===== config.mk =====
export PLATFORM = ihp-sg13g2
export DESIGN_NAME = alu16
export DESIGN_NICKNAME = d
export VERILOG_FILES = /design/src/rtl/alu16.sv
export SDC_FILE = /design/constraint.sdc
export NUM_CORES = 1
export LEC_CHECK = 0
export ABC_AREA = 1
export BUFFER_PORTS_ARGS = -buffer_cell sg13g2_buf_2
export CORE_MARGIN = 20
export CORE_UTILIZATION = 55
export CTS_CLUSTER_DIAMETER = 50
export DETAILED_ROUTE_END_ITERATION = 10
export PLACE_DENSITY_LB_ADDON = 0.1
export SETUP_SLACK_MARGIN = 0.1
export SLEW_MARGIN = 25
export SYNTH_ARGS = -nofsm -noshare
export SYNTH_HDL_FRONTEND = slang
export SYNTH_SLANG_ARGS = --single-unit

===== constraint.sdc =====
create_clock -name clk -period 2.4 [get_ports clk]
set_clock_uncertainty 0.1 [all_clocks]
set_input_delay 0.48 -clock clk [delete_from_list [all_inputs] [get_ports clk]]
set_output_delay 0.48 -clock clk [all_outputs]
set_load 0.01 [all_outputs]

===== src/rtl/alu16.sv =====
// alu16: 16-bit ALU with B conditioning, adder/xor, logic, shifter.
// Ports: clk, rst (sync high), a, b, ci, nb, ic, zb, sel, flag_we,
//        out/co (combinational), flags {Z,N,C,V} (registered).
module alu16 #(
  parameter int WIDTH = 16
) (
  input  logic             clk,
  input  logic             rst,
  input  logic [WIDTH-1:0] a,
  input  logic [WIDTH-1:0] b,
  input  logic             ci,
  input  logic             nb,
  input  logic             ic,
  input  logic             zb,
  input  logic [2:0]       sel,
  input  logic             flag_we,
  output logic [WIDTH-1:0] out,
  output logic             co,
  output logic [3:0]       flags
);

  localparam int SW = $clog2(WIDTH);

  logic [WIDTH-1:0] b0;
  logic [WIDTH-1:0] bx;
  logic [SW-1:0]    n;
  logic [WIDTH:0]   sum;
  logic [WIDTH:0]   shl;
  logic [WIDTH:0]   shr;
  logic [WIDTH:0]   sra;
  logic             is_and;
  logic             is_or;
  logic             is_shl;
  logic             is_shr;
  logic             is_sra;
  logic             is_add;
  logic             fz;
  logic             fn;
  logic             fv;

  assign b0 = zb ? '0 : b;
  assign bx = nb ? ~b0 : b0;
  assign n  = bx[SW-1:0];

  assign sum = {1'b0, a} + {1'b0, bx}
             + {{WIDTH{1'b0}}, ci};

  // Extra bit catches the last bit shifted out;
  // it is naturally 0 when n == 0.
  assign shl = {1'b0, a} << n;
  assign shr = {a, 1'b0} >> n;
  assign sra = $unsigned($signed({a, 1'b0}) >>> n);

  assign is_and = (sel == 3'b001);
  assign is_or  = (sel == 3'b010);
  assign is_shl = (sel == 3'b011);
  assign is_shr = (sel == 3'b100);
  assign is_sra = (sel == 3'b101);
  assign is_add = !(is_and || is_or || is_shl
                 || is_shr || is_sra);

  always_comb begin
    out = '0;
    co  = 1'b0;
    unique case (1'b1)
      is_and: out = a & bx;
      is_or:  out = a | bx;
      is_shl: {co, out} = shl;
      is_shr: {out, co} = shr;
      is_sra: {out, co} = sra;
      default: begin
        if (ic) begin
          out = a ^ bx;
        end else begin
          {co, out} = sum;
        end
      end
    endcase
  end

  assign fz = (out == '0);
  assign fn = out[WIDTH-1];
  assign fv = is_add && !ic
           && (a[WIDTH-1] == bx[WIDTH-1])
           && (out[WIDTH-1] != a[WIDTH-1]);

  always_ff @(posedge clk) begin
    if (rst) begin
      flags <= 4'b0000;
    end else if (flag_we) begin
      flags <= {fz, fn, co, fv};
    end
  end

endmodule


==> metrics, run 1 <==
slew of the pin with the lowest slew margin=0.286 ns; Clock Latency Late Sink=0.16 ns; die boundary width=141 µm; layout cell share with drive strength beyond 1=23.4%; final setup fails=21; Hold Startpoint=flags[2]; pin count of the biggest net entering global routing=9; Fin Hold WS=0.237 ns; Fin Setup TNS=-15.12 ns; Worst Path Max Fanout=7; Crit Path Class=input port to flip-flop; max-fanout violation count=0; Final period util=144%; antenna violations before repair=0; Overflow after GRT=0; IO buf count=62; final worst slack=-1.05 ns; largest area contributor in the netlist=nand2_1; clock power share=5.6%; detailed placement HPWL=16500 µm; Detailed Route Iter0 Violations=1500; drt pass-1 iters=7; Post-synth top cells=nand2_1, nor2_1, inv_1, o21ai_1, a21oi_1; Vias/cell=7.36; reg2reg setup slack=1.74 ns; reg-to-reg critical path startpoint=flags[0]; Net Sw Power=657 µW; Synth Register Bits=4; CTS hold repair buffers=0; Rel. slew slack=88.6%; clock buffer depth=2; placed cell count=886; Post-Layout Cell Count=993; num rows=26; Synth top area share=13.8%; routability cong.=0.545; drc violations=0; Critical Path RT=2.33 ns; Largest register FFs=4; sequential share of power=7.7%; VDD IR max=4610 µV; post-synth cell types=35; first-pass GRT wire length=36900 µm; Clock Pin Slew Worst Setup and Hold Paths=0.03 ns; DP Area=7640 µm²; vias in the first global route=5631; core area=9910 µm²; WL final=31900 µm; Metal3 WL=11000 µm; hold endpoint=flags[2]; Comb pwr share=86.7%; failing checks=setup timing; R2R Path End=flags[0]; synth top area cells=nand2_1, o21ai_1, nor2_1; max cap viols=0; depth of the worst register-to-register path=2; Die H=141 µm; Layout Area Growth over Synthesis=63.5%; Total GRT Usage=16.3%; Hold Path Class=flip-flop to flip-flop; TritonCTS Sinks=4; most used cell, CP=buf_1; total die area=19900 µm²; final instance area=9190 µm²; Pwr Total=1250 µW; Sw Share=52.7%; CTS tree=done; Power Internal=590 µW; IO Pins=63; Critical Path AT=3.38 ns; Hold Path Cell Cnt=2; max incr delay on CP=0.19 ns; routed length on Metal2=10400 µm; unrepaired setup endpoints after global routing=yes; biggest regs=flags x4; Starting Density=56.7%; cell count after synthesis=611; Pleak=0.160 µW; CTS Root Cell=buf_4; net count reported at finish=1037; number of CTS-inserted buffers=3; Mapped Area=5620 µm²; Largest Register=flags; status=finished, violations left; sequential fraction of the synthesis area=3.49%; Final Hold Vio Count=0; warnings from Yosys=1; Routed WL per cell=32.1 µm; Synth Flop Type=dfrbpq_1; Mapped Avg Cell Area=9.20 µm²; final slew viol count=0; Diodes inserted=0; Pwr Density=136 nW/µm²; vias post-DR=7306; Critical-path top delay cell=nand3b_1; # H-tree levels=1; top-count cell post-synth=nand2_1; fmax=290 MHz; Worst setup SP type=input port; post-layout minimum cycle time=3.45 ns; DR WL Metal4=9280 µm; Antenna Nets Post-Route=0; Critical Path Sink Type=flip-flop; Tapcells=0
[layer usage]
| metal | GRT usage (%) | part of all wire [%] |
|---|---|---|
| Metal2 | 40.2 | 33 |
| Metal3 | 21.4 | 34 |
| Metal4 | 7.13 | 29 |
| Metal5 | 0 | 3.9 |
[stage by stage]
stage                     utilization, %  setup WS, ns
after floorplan                        -       -0.0936
after global placement              77.2        -0.426
after detailed placement            77.2        -0.531
after CTS                           87.1        -0.399
after global routing                92.8         -1.04
final                               92.8         -1.05
[worst max-delay path by stage]
stage,startpoint,endpoint,slack (ns),cells after the start
2_1_floorplan,zb,co,-0.09,23
3_3_place_gp,zb,flags[3],-0.43,26
3_5_place_dp,zb,flags[3],-0.53,26
4_1_cts,zb,out[15],-0.40,26
5_1_grt,zb,flags[3],-1.04,34
6_report,zb,flags[3],-1.05,34
[what timing repair did]
item	4_1_cts	5_1_grt
setup buffers	78	26
pin swaps	36	38
endpoints found under the setup margin	21	21
gates resized for setup	59	72
[power groups by stage]
stage	combinational (µW)	clock, µW	sequential (µW)
CTS	820	66.3	95.2
finish	1080	69.7	95.8
global placement	690	0	95.8
global route	1100	72.3	95.8
floorplan	416	0	96.5
detailed placement	711	0	95.9
[area by class of cell]
class                   count  area [µm²]
flip-flops and latches      4         196
multi-input cells         494        4760
clock buffers               3        43.5
repair buffers            404        3650
tie cells                   4        29.0
fillers                   211         715
inverters                  84         515
[cells in the final DEF, fill, tap and decap left out, types with 2 or more instances in the layout]
cell / instances
nand2b_2: 2
nand2_1: 84
nor2b_1: 4
nor3_1: 9
dfrbpq_1: 4
inv_4: 2
and2_2: 4
a221oi_1: 8
a21oi_2: 19
nor4_2: 3
a21o_1: 8
and2_1: 5
xnor2_1: 17
nor2_2: 14
buf_16: 4
buf_2: 91
nand2b_1: 9
buf_8: 22
buf_1: 282
inv_2: 10
nand2_2: 46
mux2_1: 7
o21ai_1: 77
buf_4: 8
nand3b_1: 3
nor3_2: 3
a22oi_1: 11
nand4_1: 2
inv_1: 71
nor4_1: 4
nand3_1: 31
nor2b_2: 3
tiehi: 4
a21oi_1: 39
nor2_1: 80
[critical path, delay by kind of cell]
| kind | cells | cell delay, ns |
|---|---|---|
| buf+inv | 13 | 1.00 |
| simple gates | 16 | 1.39 |
| xor+xnor | 1 | 0.14 |
| compound gates | 4 | 0.38 |
[kinds of logic (layout without fill, tap and decap cells)]
| family | after synthesis | in the layout | share of synthesized area, % |
|---|---|---|---|
| AOI/OAI and AO/OA | 162 | 162 | 28.2 |
| xor gates and xnor gates | 17 | 17 | 4.39 |
| buffers and inverters | 112 | 491 | 16.2 |
| DFF | 4 | 4 | 3.49 |
| muxes | 7 | 7 | 2.26 |
| other | 1 | 4 | 0.129 |
| and+or+nand+nor | 308 | 308 | 45.3 |
Power figures use the tool's default switching activity.
==> inputs of run 2 (changes only) <==
--- a/config.mk
+++ b/config.mk
@@ -11,7 +11,7 @@
 export CORE_UTILIZATION = 55
 export CTS_CLUSTER_DIAMETER = 50
 export DETAILED_ROUTE_END_ITERATION = 10
-export PLACE_DENSITY_LB_ADDON = 0.1
+export PLACE_DENSITY_LB_ADDON = 0.08
 export SETUP_SLACK_MARGIN = 0.1
 export SLEW_MARGIN = 25
 export SYNTH_ARGS = -nofsm -noshare
==> metrics, run 2 (synthesis results as in run 1) <==
Die H=141 µm; WL final=22700 µm; Critical-path top delay cell=nand3_1; IO Pins=63; Critical Path Sink Type=flip-flop; Pwr Density=122 nW/µm²; die boundary width=141 µm; first-pass GRT wire length=32200 µm; Hold Path Cell Cnt=2; Layout Area Growth over Synthesis=52.9%; Routed WL per cell=23.6 µm; max-fanout violation count=0; Total GRT Usage=14.1%; Critical Path AT=3.25 ns; max incr delay on CP=0.16 ns; num rows=26; reg-to-reg critical path startpoint=flags[0]; clock buffer depth=2; failing checks=setup timing; Antenna Nets Post-Route=0; Largest Register=flags; reg2reg setup slack=1.82 ns; Worst setup SP type=input port; drc violations=0; VDD IR max=5140 µV; fmax=301 MHz; most frequent cells in the layout=buf_1, buf_2, nand2_1, nor2_1, o21ai_1; Final Hold Vio Count=0; pin count of the biggest net entering global routing=9; Vias/cell=6.25; Crit Path Class=input port to flip-flop; most used cell, CP=nand2_2; hold endpoint=flags[1]; final worst slack=-0.922 ns; commonest non-fill, non-tap cell in the layout=buf_1; detailed placement HPWL=16100 µm; Fin Setup TNS=-11.15 ns; R2R Path End=flags[0]; layout cell share with drive strength beyond 1=20.8%; unrepaired setup endpoints after global routing=yes; Tapcells=0; Post-Layout Cell Count=963; crit-path leading delay family=simple AND/OR/NAND/NOR gates; vias post-DR=6018; Final period util=138%; net count reported at finish=1007; total die area=19900 µm²; Rel. slew slack=86.4%; routability cong.=0.521; # H-tree levels=1; placed cell count=886; drt pass-1 iters=5; slew of the pin with the lowest slew margin=0.340 ns; Largest register FFs=4; Diodes inserted=0; final setup fails=21; depth of the worst register-to-register path=2; routed length on Metal2=9720 µm; CTS Root Cell=buf_4; max cap viols=0; final slew viol count=0; Clock Pin Slew Worst Setup and Hold Paths=0.03 ns; Critical Path RT=2.33 ns; post-layout minimum cycle time=3.32 ns; CTS tree=done; core area=9910 µm²; antenna violations before repair=0; Pleak=0.153 µW; TritonCTS Sinks=4; Hold Path Class=flip-flop to flip-flop; IO buf count=62; Detailed Route Iter0 Violations=654; number of CTS-inserted buffers=3; Clock Latency Late Sink=0.16 ns; Overflow after GRT=0; DP Area=7670 µm²; status=finished, violations left; DR WL Metal4=3820 µm; Starting Density=56.7%; biggest regs=flags x4; vias in the first global route=5150; Metal3 WL=9120 µm; Layout Utilization=86.8%; worst path bufs/invs=12; Worst Path Max Fanout=2; CTS hold repair buffers=0; final instance area=8590 µm²; Hold Startpoint=flags[1]
run 2: cell count changes in the layout (fill, tap and decap cells not counted), sizes merged:
cell / before / now
buf: 407 / 377
run 2: worst max path at each step:
stage	from	end	slack (ns)	cells after the start
4_1_cts	zb	out[15]	-0.31	26
3_3_place_gp	zb	out[8]	-0.43	15
2_1_floorplan	zb	co	-0.09	23
6_report	b[0]	flags[3]	-0.92	34
3_5_place_dp	zb	flags[3]	-0.48	24
5_1_grt	b[0]	flags[3]	-1.01	34
run 2: final cells by class:
type / instances / area (µm²)
clock buffer: 3 / 43.5
sequential: 4 / 196
inverter: 84 / 506
timing repair buffer: 374 / 3100
multi-input combinational: 494 / 4720
fill: 389 / 1310
tie: 4 / 29.0
run 2: what timing repair did:
item,CTS,global route
setup buffers,57,17
setup endpoints to repair,20,21
pin swaps,21,33
resized for setup,40,39
run 2: metrics by stage:
step / setup slack, ns / total power (µW) / hold WS [ns]
6_report: -0.922 / 1050 / 0.211
2_1_floorplan: -0.0936 / 513 / 0.202
3_3_place_gp: -0.433 / 794 / 0.192
4_1_cts: -0.313 / 948 / 0.203
5_1_grt: -1.01 / 1110 / 0.232
3_5_place_dp: -0.476 / 812 / 0.195
run 2: per-layer routing:
layer	track usage, %	part of all wire [%]
Metal2	35.9	43
Metal4	2.00	17
Metal3	20.6	40
Metal5	0	0.29
run 2: power breakdown:
part,total (µW),switching (µW),internal [µW]
sequential,95.2,0.960,94.3
combinational,892,508,384
clock,64.5,19.2,45.4
total,1050,528,524
run 2: worst reg2reg max path, delay by kind of cell (launching register included):
| family | cells | stage delay [ns] |
|---|---|---|
| flops | 1 | 0.19 |
| compound gates | 1 | 0.08 |
| simple gates | 1 | 0.08 |
==> inputs of run 3 (changes only) <==
--- a/config.mk
+++ b/config.mk
@@ -12,6 +12,7 @@
 export CTS_CLUSTER_DIAMETER = 50
 export DETAILED_ROUTE_END_ITERATION = 10
 export PLACE_DENSITY_LB_ADDON = 0.08
+export RECOVER_POWER = 50
 export SETUP_SLACK_MARGIN = 0.1
 export SLEW_MARGIN = 25
 export SYNTH_ARGS = -nofsm -noshare
==> metrics, run 3 (synthesis results as in run 1) <==
status=finished, violations left; failing checks=setup timing; WL final=22800 µm; Hold Path Class=flip-flop to flip-flop; Largest Register=flags; final instance area=8590 µm²; slew of the pin with the lowest slew margin=0.341 ns; Clock Pin Slew Worst Setup and Hold Paths=0.03 ns; Final Hold Vio Count=0; IO Pins=63; layout cell share with drive strength beyond 1=20.6%; Clock Latency Late Sink=0.15 ns; TritonCTS Sinks=4; clock buffer depth=2; Worst setup SP type=input port; Critical-path top delay cell=nand3_1; Routed WL per cell=23.6 µm; Antenna Nets Post-Route=0; net count reported at finish=1007; Setup Slack @ Placement=-0.476 ns; Worst Path Max Fanout=2; num rows=26; routability cong.=0.521; DP Area=7670 µm²; drc violations=0; final worst slack=-0.906 ns; Critical Path AT=3.23 ns; post-layout minimum cycle time=3.31 ns; final slew viol count=0; number of CTS-inserted buffers=3; biggest regs=flags x4; fillers=389; antenna violations before repair=0; pin count of the biggest net entering global routing=9; Overflow after GRT=0; first-pass GRT wire length=32200 µm; total die area=19900 µm²; max cap viols=0; Detailed Route Iter0 Violations=710; VDD IR max=5140 µV; Critical Path RT=2.33 ns; Layout Area Growth over Synthesis=52.8%; drt pass-1 iters=5; Largest register FFs=4; vias post-DR=6025; Critical Path Sink Type=flip-flop; most frequent cells in the layout=buf_1, buf_2, nand2_1, nor2_1, o21ai_1; Vias/cell=6.26; max-fanout violation count=0; Fin Hold WS=0.211 ns; IO buf count=62; Pleak=0.153 µW; Rel. slew slack=86.4%; detailed placement HPWL=16100 µm; Fin Setup TNS=-11.01 ns; commonest non-fill, non-tap cell in the layout=buf_1; Die H=141 µm; max incr delay on CP=0.16 ns; CTS Root Cell=buf_4; Final period util=138%; Diodes inserted=0; vias in the first global route=5150; final setup fails=21; # H-tree levels=1; die boundary width=141 µm; Crit Path Class=input port to flip-flop; reg2reg setup slack=1.82 ns; unrepaired setup endpoints after global routing=yes; Pwr Density=122 nW/µm²; Starting Density=56.7%; core area=9910 µm²; Total GRT Usage=14.1%; CTS tree=done; fmax=302 MHz; Tapcells=0; placed cell count=886; Post-Layout Cell Count=963; most used cell, CP=nand2_2
==> run 3: changes by cell type in the layout (fill, tap and decap cells not counted) <==
cell / previous run / this run
buf_1: 268 / 270
buf_2: 92 / 90
==> run 3: final cells by class <==
cell class	count	area (µm²)	share of cell area (%)
inverters	84	506	5.89
flip-flops and latches	4	196	2.28
repair buffers	374	3090	36.0
multi-input cells	494	4720	55.0
tie cells	4	29.0	0.338
clock buffers	3	43.5	0.507
==> run 3: path summary, 6_finish.rpt <==
path,startpoint,to,cells after the start
worst max register to register,flags[0],flags[0],2
worst min-delay path,flags[1],flags[1],2
worst min register to register,flags[1],flags[1],2
worst max-delay path,b[0],flags[3],34
==> run 3: what timing repair did <==
| action | CTS | global route |
|---|---|---|
| hold buffers | 0 | 0 |
| endpoints found under the setup margin | 20 | 21 |
| gates resized for setup | 40 | 39 |
| setup buffers | 57 | 17 |
| hold endpoints to repair | 0 | 0 |
| pin swaps | 21 | 33 |
==> run 3: through the flow <==
step | utilization [%] | total power (µW)
after floorplan | - | 513
after global placement | 77.5 | 794
after detailed placement | 77.5 | 812
after CTS | 83.9 | 948
after global routing | 86.7 | 1110
final | 86.7 | 1050
==> run 3: where the power goes <==
part | switching, µW | total, µW | internal (µW)
Clock | 19.5 | 64.9 | 45.4
Combinational | 508 | 891 | 384
Sequential | 0.938 | 95.2 | 94.2
==> run 3: layer usage <==
layer | wire [µm] | track usage [%] | up-vias
Metal5 | 63 | 0 | -
Metal4 | 3840 | 2.00 | 18
Metal1 | - | - | 2708
Metal3 | 9160 | 20.6 | 630
Metal2 | 9710 | 35.9 | 2669
==> run 3: worst max-delay path, delay by kind of cell <==
family / cells / cell delay (ns)
simple gates: 18 / 1.51
compound gates: 4 / 0.35
buf+inv: 12 / 0.86
